--- src/rtl/qfilt_mask_if.sv ---
// Valid/ready stream bundle used on both sides of qfilt_mask.
// The master drives valid and data, the slave drives ready.
interface qfilt_mask_if #(
  parameter int W = 17
);
  logic         valid;
  logic         ready;
  logic [W-1:0] data;

  modport master (output valid, output data, input ready);
  modport slave  (input valid, input data, output ready);
endinterface

--- src/rtl/qfilt_mask.sv ---
// Multi-select queue filter: passes items whose ctrl tag is set in SEL_MASK and
// folds eot markers of dropped items onto the last passed item. Optional macro
// QFILT_MASK_EMPTY_EN adds an `empty` MSB and emits placeholders for empty sub-queues.
module qfilt_mask #(
  parameter int                      W_DATA   = 16,
  parameter int                      W_CTRL   = 1,
  parameter int                      LVL      = 1,
  parameter int                      FILT_LVL = 1,
  parameter logic [2**W_CTRL-1:0]    SEL_MASK = 2'b01
) (
  input  logic         clk,
  input  logic         rst,
  qfilt_mask_if.slave  din,
  qfilt_mask_if.master dout
);

  logic [LVL-1:0]    x_eot;
  logic [W_CTRL-1:0] x_ctrl;
  logic [W_DATA-1:0] x_data;
  logic              x_sel;

  logic [LVL-1:0]    h_eot_q, h_eot_d;
  logic [W_CTRL-1:0] h_ctrl_q, h_ctrl_d;
  logic [W_DATA-1:0] h_data_q, h_data_d;
  logic              hv_q, hv_d;
  logic              h_term;

  logic              out_valid;
  logic              hs;
  logic              accept_ok;
  logic              take;

`ifdef QFILT_MASK_EMPTY_EN
  logic              empty_q, empty_d;
  logic              x_term;
  assign x_term = &x_eot[FILT_LVL-1:0];
`endif

  assign {x_eot, x_ctrl, x_data} = din.data;
  assign x_sel  = SEL_MASK[x_ctrl];
  assign h_term = &h_eot_q[FILT_LVL-1:0];

  // H is released either when a new selected item proves it is the last one,
  // or on its own once it carries a complete terminating eot.
  always_comb begin
    out_valid = hv_q & ((din.valid & x_sel) | h_term);
    hs        = out_valid & dout.ready;
    if (x_sel) begin
      accept_ok = ~hv_q | hs;
    end else if (x_eot[0]) begin
      accept_ok = ~hv_q | ~out_valid | hs;
    end else begin
      accept_ok = 1'b1;
    end
    take = din.valid & accept_ok & ~rst;
  end

  assign din.ready  = accept_ok & ~rst;
  assign dout.valid = out_valid;
`ifdef QFILT_MASK_EMPTY_EN
  assign dout.data  = {empty_q, h_eot_q, h_ctrl_q, h_data_q};
`else
  assign dout.data  = {h_eot_q, h_ctrl_q, h_data_q};
`endif

  // An eot-bearing drop arriving in the handshake cycle cannot merge into the
  // element already leaving, so it is treated as if the holder were empty.
  always_comb begin
    h_eot_d  = h_eot_q;
    h_ctrl_d = h_ctrl_q;
    h_data_d = h_data_q;
    hv_d     = hv_q;
`ifdef QFILT_MASK_EMPTY_EN
    empty_d  = empty_q;
`endif
    if (hs) begin
      h_eot_d  = '0;
      h_ctrl_d = '0;
      h_data_d = '0;
      hv_d     = 1'b0;
`ifdef QFILT_MASK_EMPTY_EN
      empty_d  = 1'b0;
`endif
    end
    if (take && x_sel) begin
      h_eot_d  = x_eot;
      h_ctrl_d = x_ctrl;
      h_data_d = x_data;
      hv_d     = 1'b1;
`ifdef QFILT_MASK_EMPTY_EN
      empty_d  = 1'b0;
`endif
    end else if (take && x_eot[0]) begin
      if (hv_q && !hs) begin
        h_eot_d = x_eot;
      end
`ifdef QFILT_MASK_EMPTY_EN
      else if (x_term) begin
        h_eot_d  = x_eot;
        h_ctrl_d = '0;
        h_data_d = '0;
        hv_d     = 1'b1;
        empty_d  = 1'b1;
      end
`endif
    end
  end

  always_ff @(posedge clk) begin
    if (rst) begin
      h_eot_q  <= '0;
      h_ctrl_q <= '0;
      h_data_q <= '0;
      hv_q     <= 1'b0;
`ifdef QFILT_MASK_EMPTY_EN
      empty_q  <= 1'b0;
`endif
    end else begin
      h_eot_q  <= h_eot_d;
      h_ctrl_q <= h_ctrl_d;
      h_data_q <= h_data_d;
      hv_q     <= hv_d;
`ifdef QFILT_MASK_EMPTY_EN
      empty_q  <= empty_d;
`endif
    end
  end

endmodule

--- src/flat_wrapper.sv ---
// flat-port wrapper written by rule: the top's interface ports become plain ports
module qfilt_mask_flat 
#(
  parameter int                      W_DATA   = 16,
  parameter int                      W_CTRL   = 1,
  parameter int                      LVL      = 1,
  parameter int                      FILT_LVL = 1,
  parameter logic [2**W_CTRL-1:0]    SEL_MASK = 2'b01
)
  (clk, rst, din_valid, din_data, din_ready, dout_valid, dout_data, dout_ready);
  qfilt_mask_if #(.W((LVL + W_CTRL + W_DATA))) din_i ();
  qfilt_mask_if #(.W(((LVL + W_CTRL + W_DATA)))) dout_i ();
  input  logic clk;
  input  logic rst;
  input wire logic [$bits(din_i.valid)-1:0] din_valid;
  input wire logic [$bits(din_i.data)-1:0] din_data;
  output wire logic [$bits(din_i.ready)-1:0] din_ready;
  output wire logic [$bits(dout_i.valid)-1:0] dout_valid;
  output wire logic [$bits(dout_i.data)-1:0] dout_data;
  input wire logic [$bits(dout_i.ready)-1:0] dout_ready;
  assign din_i.valid = din_valid;
  assign din_i.data = din_data;
  assign din_ready = din_i.ready;
  assign dout_valid = dout_i.valid;
  assign dout_data = dout_i.data;
  assign dout_i.ready = dout_ready;
  qfilt_mask #(.W_DATA(W_DATA), .W_CTRL(W_CTRL), .LVL(LVL), .FILT_LVL(FILT_LVL), .SEL_MASK(SEL_MASK)) u_core (.clk(clk), .rst(rst), .din(din_i), .dout(dout_i));
endmodule
--- config.mk ---
export PLATFORM = ihp-sg13g2
export DESIGN_NAME = qfilt_mask_flat
export DESIGN_NICKNAME = d
export VERILOG_FILES = /design/src/rtl/qfilt_mask_if.sv /design/src/rtl/qfilt_mask.sv /design/src/flat_wrapper.sv
export SDC_FILE = /design/constraint.sdc
export NUM_CORES = 1
export LEC_CHECK = 0
export ABC_AREA = 0
export BUFFER_PORTS_ARGS = -buffer_cell sg13g2_buf_2
export CORE_AREA = 20 20 83 86
export DETAILED_ROUTE_END_ITERATION = 10
export DIE_AREA = 0 0 103 106
export GPL_TIMING_DRIVEN = 0
export PLACE_DENSITY = 0.67
export SLEW_MARGIN = 40
export SYNTH_ARGS = -nofsm -noshare
export SYNTH_HDL_FRONTEND = slang
export SYNTH_SLANG_ARGS = --single-unit
--- constraint.sdc ---
create_clock -name clk -period 1.5 [get_ports clk]
set_input_delay 0.15 -clock clk [delete_from_list [all_inputs] [get_ports clk]]
set_output_delay 0.15 -clock clk [all_outputs]
set_load 0.005 [all_outputs]
## Word-level counts from Yosys, hierarchy flattened

Index checks and enable logic that the tools add are counted.

- Flip-flop bits (word level): 19
- Input port bits: 22
- Output and inout bits: 20

- Order comparisons: 1
- Muxes and demuxes: 13
- Bitwise operators: 13
- Reduce and logical (&&, ||, !) cells: 5

Operators with widths:

| operator | count |
|---|---|
| $mux 16 | 2 |
| $mux 1 | 11 |
| $and 1x1->1 | 6 |
| $or 1x1->1 | 4 |
| $logic_and 1x1->1 | 3 |
| $not 1->1 | 3 |
| $lt 1x2->1 const B | 1 |
| $reduce_bool 2->1 | 1 |
| $logic_not 1->1 | 1 |

## Longest topological paths before layout

Gate-level depths: netlist of the first run.

- Word-level depth: 15
- Mapped depth: 6
- Gate-level depth less buffers: 4

## Least setup slack after synthesis of the first run

OpenSTA, ideal clock, no wires.

- Path type: register -> register
- Start point: register u_core.hv_q
- End point: register u_core.h_data_q[0]
- Data arrival time: 688 ps
- Slack: 686 ps
- Stages on the path, launching flop included: 6
- Buffers on the path: 1
- Clock period less this slack: 814 ps
- Path through: dfrbpq_1 nor2b_2 nor3_2 buf_8 nand2_1 o21ai_1

- Word-level cells in the longest chain between the ends: 10
- Elaborated cells on any way between the ends: 14
- Those cells by class: 3 x mux; 9 x bitwise; 2 x reduce/logical

Ends and longest elaborated chain:

| item | RTL line | source |
|---|---|---|
| start, declared | qfilt_mask.sv:25 | `logic hv_q, hv_d;` |
| start signal, assigned | qfilt_mask.sv:122 | `hv_q <= hv_d;` |
| $and 1x1->1 | qfilt_mask.sv:46 | `out_valid = hv_q & ((din.valid & x_sel) \| h_term);` |
| $not 1->1 | qfilt_mask.sv:51 | `accept_ok = ~hv_q \| ~out_valid \| hs;` |
| $or 1x1->1 (2 in a row) | qfilt_mask.sv:51 |  |
| $mux 1 | qfilt_mask.sv:50 | `end else if (x_eot[0]) begin` |
| $mux 1 | qfilt_mask.sv:48 | `if (x_sel) begin` |
| $and 1x1->1 (2 in a row) | qfilt_mask.sv:55 | `take = din.valid & accept_ok & ~rst;` |
| $logic_and 1x1->1 | qfilt_mask.sv:85 | `if (take && x_sel) begin` |
| $mux 16 or $reduce_bool 2->1 (tied branches) | -- |  |
| end signal, assigned | qfilt_mask.sv:121 | `h_data_q <= h_data_d;` |
| end, declared | qfilt_mask.sv:24 | `logic [W_DATA-1:0] h_data_q, h_data_d;` |

Parallel ways exist; a longest one is shown, timed or not.
A chain may end at the register's enable or synchronous reset.

## Final worst setup path of the first run

- Start point: register u_core.hv_q
- End point: register u_core.h_data_q[13]

The elaborated chain is that of the path after synthesis.

==> qor.yml, run 1 <==
status: "finished, final reports clean"
gp_congestion: 0.563
multi_input_area_um2: 466
post-route-period-util_pct: 77.7
coreArea_mm2: 0.00377
slew_headroom_pct: 89.2
ant_nets: 0
dieArea_mm2: 0.0109
remaining_drc_errors: 0
final_hold_viol_count: 0
fin_area_mm2: 0.00210
vias_per_cell: 4.40
rsz0062_at_grt: "false"
cts.path.max_buffers: 2
power_density_mw_per_mm2: 451
chipWidth_um: 103
final_cells: 163
numCtsBuffers: 5
synth-simple-area-share_pct: 14.8
fillCellCount: 221
critPathMaxFanout: 8
finClkSkew_ps: 4.21
setup_viol: 0
r2r-end: "u_core.h_data_q[13]$_SDFFE_PP0P_"
syn_area_per_cell_um2: 16.0
dpl.hpwl_um: 2560
finalWirelength_um: 3120
path_clk_slew_ps: 60
die_y_um: 106
grt_pass1_vias: 762
grt_max_degree: 9
io_pins: 42
synth_comb_area_leader: "compound AO/OA/AOI/OAI gates"
synthXorXnorAreaFrac_pct: 0
synthMuxAreaShare_pct: 0
fin_hold_ws_ps: 113
grt_pass1_wl_um: 4770
vdd_drop_max_mv: 1.70
startpoint: "u_core.hv_q$_SDFFE_PP0P_"
required_ps: 1560
ff2ff_path_depth: 6
cts_resized: 0
clk_latency_ps: 190
area_growth_syn_to_layout_pct: 36.0
timing.max_cap.violations: 0
cts_tree: "built"
clock_sinks: 18
setup_tns_ps: 0
leakage_nw: 114
postPlaceCellArea_mm2: 0.00205
cts_setup_buffers: 0
mostFrequentLayoutCell: "buf_2"
antenna_cells: 0
hp-class: "in2reg"
start_util_pct: 41.0
fin_crit_ps: 1160
synthesis.area_mm2: 0.00155
worstMarginPinSlew_ps: 270
placed_cells: 156
seq_area_um2: 882
vias: 717
ys_warn_count: 1
drv_fanout: 0
yosysUniqueCellTypes: 19
cp.arrival_ps: 1230
taps: 0
max_freq_ghz: 0.858
routedWlPerCell_um: 19.2
track_usage_pct: 4.26
antenna_found_initial: 0
synth_cells: 97
fin_nets: 185
synth_compound_area_share_pct: 15.4
reg2reg_slack_ps: 340
drive_above_1_share_pct: 32.5
hold_buffers: 0
layout_common_cells: "buf_2 (46), inv_1 (23), o21ai_1 (21), dfrbpq_1 (18), tiehi (18)"
ys_seq_area_share_pct: 57.0
end_kind: "flip-flop"
fp-row-count: 16
crit_type: "reg2reg"
root_buffer: "buf_2"
power_w: 0.000949
start_kind: "flip-flop"
portBuffers: 40
rr_startpoint: "u_core.hv_q$_SDFFE_PP0P_"
first_pass_iters: 4
maxSlewViolCount: 0
setup.worst_path.end: "u_core.h_data_q[13]$_SDFFE_PP0P_"
first_iter_violations: 29
clock_tree.htree_level_count: 2
ys_ff_latch: 18
grt_overflow: 0
==> worst max-delay path, cell delays in order (launching register included) <==
cell and delay, ps:
dfrbpq_1 230, nor2b_2 130, nor3_2 230, buf_8 150, buf_1 160, nand2_1 90
o21ai_1 50
==> worst min path at each step <==
stage | startpoint | end | slack [ps] | cells after the start
2_1_floorplan | rst | u_core.hv_q$_SDFFE_PP0P_ | 200 | 1
6_report | din_data[8] | u_core.h_data_q[8]$_SDFFE_PP0P_ | 110 | 3
4_1_cts | rst | u_core.hv_q$_SDFFE_PP0P_ | 100 | 2
5_1_grt | din_data[8] | u_core.h_data_q[8]$_SDFFE_PP0P_ | 100 | 3
3_3_place_gp | u_core.h_data_q[8]$_SDFFE_PP0P_ | u_core.h_data_q[8]$_SDFFE_PP0P_ | 290 | 2
3_5_place_dp | u_core.h_data_q[10]$_SDFFE_PP0P_ | u_core.h_data_q[10]$_SDFFE_PP0P_ | 290 | 2
==> cells in the mapped netlist <==
master	n	share of area [%]
buf_2	1	0.59
o21ai_1	21	12
a221oi_1	2	1.9
buf_8	2	3.0
buf_1	2	0.94
nor3_2	1	1.1
nand2_2	1	0.70
nand2b_2	1	0.94
inv_1	21	7.4
nor2b_2	2	1.6
tiehi	1	0.47
tielo	1	0.47
nor2_1	3	1.4
nand2b_1	1	0.59
nand2_1	15	7.0
dfrbpq_1	18	57
a21oi_1	2	1.2
nand3b_1	1	0.82
nor2b_1	1	0.59
==> where the power goes <==
| group | total (W) | switching (W) | internal, W |
|---|---|---|---|
| sequential | 0.000684 | 0.00000834 | 0.000675 |
| combinational | 0.0000920 | 0.0000443 | 0.0000478 |
| clock | 0.000173 | 0.000103 | 0.0000701 |
| total | 0.000949 | 0.000156 | 0.000793 |
==> stage by stage <==
stage | util [%] | worst slack, ps
4_1_cts | 55.8 | 309
3_5_place_dp | 54.3 | 308
2_1_floorplan | - | 686
6_report | 55.8 | 335
5_1_grt | 55.8 | 189
3_3_place_gp | 53.9 | 518
==> per-layer routing <==
layer,global-route usage (%),routed length (µm),vias to the layer above
Metal5,0,0,-
Metal4,0,18,0
Metal3,6.95,1450,5
Metal2,10.6,1660,288
Metal1,-,-,424
==> cell families (layout without fill, tap and decap cells) <==
| family | count (synthesis) | after routing |
|---|---|---|
| buffers and inverters | 26 | 75 |
| AND/OR/NAND/NOR | 26 | 26 |
| other | 2 | 19 |
| flip-flops | 18 | 18 |
| AO/OA/AOI/OAI | 25 | 25 |
==> registers in the layout (all words and copies together), names as in the netlist <==
| register | count |
|---|---|
| u_core.h_data_q | 16 |
| u_core.h_eot_q | 1 |
| u_core.hv_q | 1 |
==> area by class of cell <==
cell class / instances / area share (%)
inverters: 21 / 5.43
flip-flops and latches: 18 / 41.9
multi-input cells: 51 / 22.2
plain buffers: 5 / 3.36
clock inverters: 2 / 0.517
repair buffers: 42 / 17.9
clock buffers: 5 / 2.16
tie cells: 19 / 6.55
Power figures use the tool's default switching activity.
==> run 2: changes to the inputs <==
--- a/config.mk
+++ b/config.mk
@@ -11,7 +11,7 @@
 export DETAILED_ROUTE_END_ITERATION = 10
 export DIE_AREA = 0 0 103 106
 export GPL_TIMING_DRIVEN = 0
-export PLACE_DENSITY = 0.67
+export PLACE_DENSITY = 0.7
 export SLEW_MARGIN = 40
 export SYNTH_ARGS = -nofsm -noshare
 export SYNTH_HDL_FRONTEND = slang
==> constraint.sdc (replaced) <==
create_clock -name clk -period 1 [get_ports clk]
set_input_delay 0.1 -clock clk [delete_from_list [all_inputs] [get_ports clk]]
set_output_delay 0.1 -clock clk [all_outputs]
set_load 0.005 [all_outputs]
==> run 2 against run 1 <==
Total power increased by 52%. Maximum frequency increased by 21%. Critical path depth unchanged. Critical endpoint is now u_core.h_data_q[3]$_SDFFE_PP0P_. Setup slack got worse by 300 ps. Design area increased by 4.3%. Flip-flop and latch count unchanged. Highest routed layer unchanged. Register-to-register slack got worse by 300 ps.
==> qor.yml, run 2 (synthesized netlist as in run 1, its figures left out) <==
reg.largest.list: "u_core.h_data_q (16), u_core.h_eot_q (1), u_core.hv_q (1)"
leakage_nw: 110
fillCellCount: 215
fin_area_mm2: 0.00220
gp_congestion: 0.541
required_ps: 1060
setup_viol: 0
maxSlewViolCount: 0
post-route-period-util_pct: 96.3
critPathMaxFanout: 6
fin_nets: 193
area_growth_syn_to_layout_pct: 41.9
ant_nets: 0
antenna_cells: 0
multi_input_area_um2: 466
finClkSkew_ps: 3.28
grt_max_degree: 9
numCtsBuffers: 5
hold_buffers: 0
final_hold_viol_count: 0
io_pins: 42
start_util_pct: 41.0
rr_startpoint: "u_core.hv_q$_SDFFE_PP0P_"
grt_pass1_vias: 819
slew_headroom_pct: 94.2
taps: 0
fin_ws_ps: 37.1
first_iter_violations: 44
ff2ff_path_depth: 6
antenna_found_initial: 0
grt_pass1_wl_um: 5020
routed.top_layer: "Metal4"
hp-class: "in2reg"
worstMarginPinSlew_ps: 146
dpl.hpwl_um: 2600
power_density_mw_per_mm2: 656
seq_area_um2: 885
place_ws_ps: -166
track_usage_pct: 4.39
vias_per_cell: 4.68
end_kind: "flip-flop"
min_path_cells: 3
first_pass_iters: 4
setup_tns_ps: 0
wl_metal2_um: 1640
finalWirelength_um: 3280
routedWlPerCell_um: 19.2
r2r-end: "u_core.h_data_q[3]$_SDFFE_PP0P_"
cp.arrival_ps: 1020
regMostFlops: "u_core.h_data_q"
grt_overflow: 0
cts.path.max_buffers: 2
chipWidth_um: 103
die_y_um: 106
drive_above_1_share_pct: 33.3
clock_tree.htree_level_count: 2
root_buffer: "buf_2"
final_util_pct: 58.2
vias: 800
fp-row-count: 16
drv_fanout: 0
postPlaceCellArea_mm2: 0.00205
start_kind: "flip-flop"
remaining_drc_errors: 0
timing.max_cap.violations: 0
coreArea_mm2: 0.00377
layout_common_cells: "buf_2 (45), inv_1 (23), o21ai_1 (21), tiehi (18), dfrbpq_1 (16)"
portBuffers: 40
min_to: "u_core.h_data_q[8]$_SDFFE_PP0P_"
fin_crit_ps: 963
max_freq_ghz: 1.04
fin_hold_ws_ps: 65.7
metal4_length_um: 55
largest_register_ffs: 16
wl_metal3_um: 1580
clk_latency_ps: 190
crit_type: "reg2reg"
mostFrequentLayoutCell: "buf_2"
dieArea_mm2: 0.0109
status: "finished, final reports clean"
cts_tree: "built"
min_from: "din_data[8]"
vdd_drop_max_mv: 7.74
reg2reg_slack_ps: 40
clock_sinks: 18
path_clk_slew_ps: 50
-- run 2: worst max-delay path by stage --
stage / cells after the start / slack, ps / endpoint / startpoint
finish: 6 / 40 / u_core.h_data_q[3]$_SDFFE_PP0P_ / u_core.hv_q$_SDFFE_PP0P_
global route: 6 / -50 / u_core.h_data_q[3]$_SDFFE_PP0P_ / u_core.hv_q$_SDFFE_PP0P_
CTS: 6 / 10 / u_core.h_data_q[12]$_SDFFE_PP0P_ / u_core.hv_q$_SDFFE_PP0P_
detailed placement: 6 / -170 / u_core.h_data_q[10]$_SDFFE_PP0P_ / u_core.hv_q$_SDFFE_PP0P_
global placement: 5 / 60 / u_core.h_data_q[10]$_SDFFE_PP0P_ / u_core.hv_q$_SDFFE_PP0P_
floorplan: 5 / 190 / u_core.h_data_q[0]$_SDFFE_PP0P_ / u_core.hv_q$_SDFFE_PP0P_
-- run 2: cell type report --
| cell class | count | share of cell area, % |
|---|---|---|
| clock buffers | 5 | 2.07 |
| plain buffers | 5 | 3.47 |
| inverters | 21 | 5.21 |
| clock inverters | 2 | 0.496 |
| repair buffers | 50 | 20.9 |
| multi-input cells | 51 | 21.2 |
| flip-flops and latches | 18 | 40.3 |
| tie cells | 19 | 6.28 |
-- run 2: stage by stage --
step                total power, W  std cells
floorplan                  0.00111        114
global placement           0.00118        154
detailed placement         0.00118        156
CTS                        0.00144        166
global route               0.00150        171
finish                     0.00144        171
-- run 2: power breakdown --
part	switching (W)	internal (W)	total, W
Clock	0.000154	0.000105	0.000259
Sequential	0.0000126	0.00101	0.00103
Combinational	0.0000718	0.0000823	0.000154
Total	0.000238	0.00120	0.00144
-- run 2: timing repair --
item | CTS | global route
setup buffers | 3 | 5
endpoints found under the hold margin | 0 | 0
pin swaps | 1 | 2
gates resized for setup | 4 | 4
endpoints found under the setup margin | 8 | 13
-- run 2: critical path: stages, from the launching register on --
cell and delay, ps:
dfrbpq_2 220, nor2b_2 100, buf_1 80, nor3_2 130
buf_1 180, nand2_1 80, o21ai_1 50
-- run 2: per-layer routing --
| layer | vias up | GRT usage [%] |
|---|---|---|
| Metal4 | 0 | 0 |
| Metal2 | 341 | 10.4 |
| Metal5 | - | 0 |
| Metal3 | 20 | 7.57 |
| Metal1 | 439 | - |
==> run 3: changes to the inputs <==
==> constraint.sdc (replaced) <==
create_clock -name clk -period 0.8 [get_ports clk]
set_input_delay 0.08 -clock clk [delete_from_list [all_inputs] [get_ports clk]]
set_output_delay 0.08 -clock clk [all_outputs]
set_load 0.005 [all_outputs]
==> run 3 against run 2 <==
Clock power up 35%. Flip-flop and latch count unchanged. Wire length grew 9.9%. Combinational power increased by 61%. The run now ends with setup timing unresolved. Sequential share of layout area decreased by 3.7 points. Highest routed layer unchanged. Setup slack worse by 140 ps. Critical path type is now reg2out.
==> qor.yml, run 3 (synthesized netlist as in run 1, its figures left out) <==
mostFrequentLayoutCell: "buf_2"
track_usage_pct: 4.75
fin_area_mm2: 0.00242
taps: 0
grt_pass1_vias: 844
grt_pass1_wl_um: 5510
antenna_found_initial: 0
fillCellCount: 210
min_to: "u_core.h_data_q[8]$_SDFFE_PP0P_"
fin_crit_ps: 906
p_seq_share_pct: 68.2
start_util_pct: 41.0
critPathMaxFanout: 3
fp-row-count: 16
end_kind: "output port"
p_sw_share_pct: 17.4
min_path_cells: 3
remaining_drc_errors: 0
vias: 804
power_w: 0.00188
seq_area_um2: 885
p_int_w: 0.00155
reg2reg_slack_ps: -90
grt_max_degree: 9
layout_common_cells: "buf_2 (46), inv_1 (23), o21ai_1 (21), tiehi (18)"
drive_above_1_share_pct: 44.9
vias_per_cell: 4.57
final_hold_viol_count: 0
final_util_pct: 64.0
cts.path.max_buffers: 2
power_density_mw_per_mm2: 778
multi_input_area_um2: 524
gp_congestion: 0.540
chipWidth_um: 103
post-route-period-util_pct: 113
ff2ff_path_depth: 6
crit_chain: "buf_8 > nor2b_2 > a221oi_1 > buf_2"
cp.arrival_ps: 830
fin_ws_ps: -106
rr_startpoint: "u_core.hv_q$_SDFFE_PP0P_"
clkPwrFrac_pct: 18.6
crit_slowest_cell: "dfrbpq_2"
finalWirelength_um: 3610
regMostFlops: "u_core.h_data_q"
largest_register_ffs: 16
start_kind: "flip-flop"
cts_tree: "built"
finClkSkew_ps: 11.1
setup_viol: 18
io_pins: 42
first_pass_iters: 4
dpl.hpwl_um: 2660
clock_tree.htree_level_count: 2
failed_checks: "setup timing"
area_growth_syn_to_layout_pct: 56.2
worst-path-stages: 4
slew_headroom_pct: 94.5
hp-class: "in2reg"
portBuffers: 40
antenna_cells: 0
crit_type: "reg2out"
timing.max_cap.violations: 0
drv_fanout: 0
rsz0062_at_grt: "true"
status: "complete, but fails checks"
cpPeakStageDelay_ps: 210
clk_latency_ps: 190
routedWlPerCell_um: 20.5
root_buffer: "buf_2"
coreArea_mm2: 0.00377
worstMarginPinSlew_ps: 139
path_clk_slew_ps: 70
crit_buf_inv: 2
maxSlewViolCount: 0
die_y_um: 106
fin_nets: 197
r2r-end: "u_core.h_data_q[2]$_SDFFE_PP0P_"
power_switching_w: 0.000327
clock_sinks: 18
min_from: "din_data[8]"
required_ps: 720
max_freq_ghz: 1.10
postPlaceCellArea_mm2: 0.00205
grt_overflow: 0
vdd_drop_max_mv: 11.6
numCtsBuffers: 5
setup_tns_ps: -1170
first_iter_violations: 32
leakage_nw: 99.8
fin_hold_ws_ps: 44.1
dieArea_mm2: 0.0109
reg.largest.list: "u_core.h_data_q (16), u_core.h_eot_q (1), u_core.hv_q (1)"
cp_top_family: "flip-flops"
ant_nets: 0
p_comb_share_pct: 13.2
-- run 3: how the worst max path moves through the flow --
stage / slack [ps] / from / endpoint
finish: -110 / u_core.hv_q$_SDFFE_PP0P_ / din_ready
global route: -170 / u_core.hv_q$_SDFFE_PP0P_ / u_core.h_data_q[1]$_SDFFE_PP0P_
CTS: -100 / u_core.hv_q$_SDFFE_PP0P_ / din_ready
detailed placement: -310 / u_core.hv_q$_SDFFE_PP0P_ / u_core.h_data_q[12]$_SDFFE_PP0P_
global placement: -110 / u_core.hv_q$_SDFFE_PP0P_ / u_core.h_data_q[11]$_SDFFE_PP0P_
floorplan: 1 / u_core.hv_q$_SDFFE_PP0P_ / u_core.h_data_q[0]$_SDFFE_PP0P_
-- run 3: metrics by stage --
step                cells  worst slack (ps)
floorplan             114              1.18
global placement      154              -108
detailed placement    156              -311
CTS                   172             -96.9
global route          176              -170
finish                176              -106
-- run 3: worst min-delay path, cell delays in order --
cell	delay, ps
buf_2	60
nand2_2	30
o21ai_1	40
-- run 3: cell type report --
type | instances | area share [%]
multi-input cells | 51 | 21.7
clock inverters | 2 | 0.450
tie cells | 19 | 5.71
flip-flops and latches | 18 | 36.6
clock buffers | 6 | 2.18
plain buffers | 5 | 3.15
inverters | 21 | 4.73
repair buffers | 54 | 25.5
-- run 3: layer usage --
metal / track usage [%] / wire length, µm
Metal2: 12.1 / 1940
Metal3: 7.44 / 1590
Metal4: 0.184 / 76
Metal5: 0 / 0
-- run 3: power groups by stage --
stage / combinational (W) / clock, W / sequential, W
floorplan: 0.0000820 / 0 / 0.00130
global placement: 0.000169 / 0 / 0.00130
detailed placement: 0.000175 / 0 / 0.00130
CTS: 0.000235 / 0.000356 / 0.00128
global route: 0.000272 / 0.000391 / 0.00128
finish: 0.000248 / 0.000350 / 0.00128
-- run 3: repair_timing --
item / 4_1_cts / 5_1_grt
setup endpoints to repair: 17 / 19
gates cloned: 0 / 0
hold buffers: 0 / 0
resized for setup: 33 / 2
setup buffers: 8 / 4
pin swaps: 16 / 3
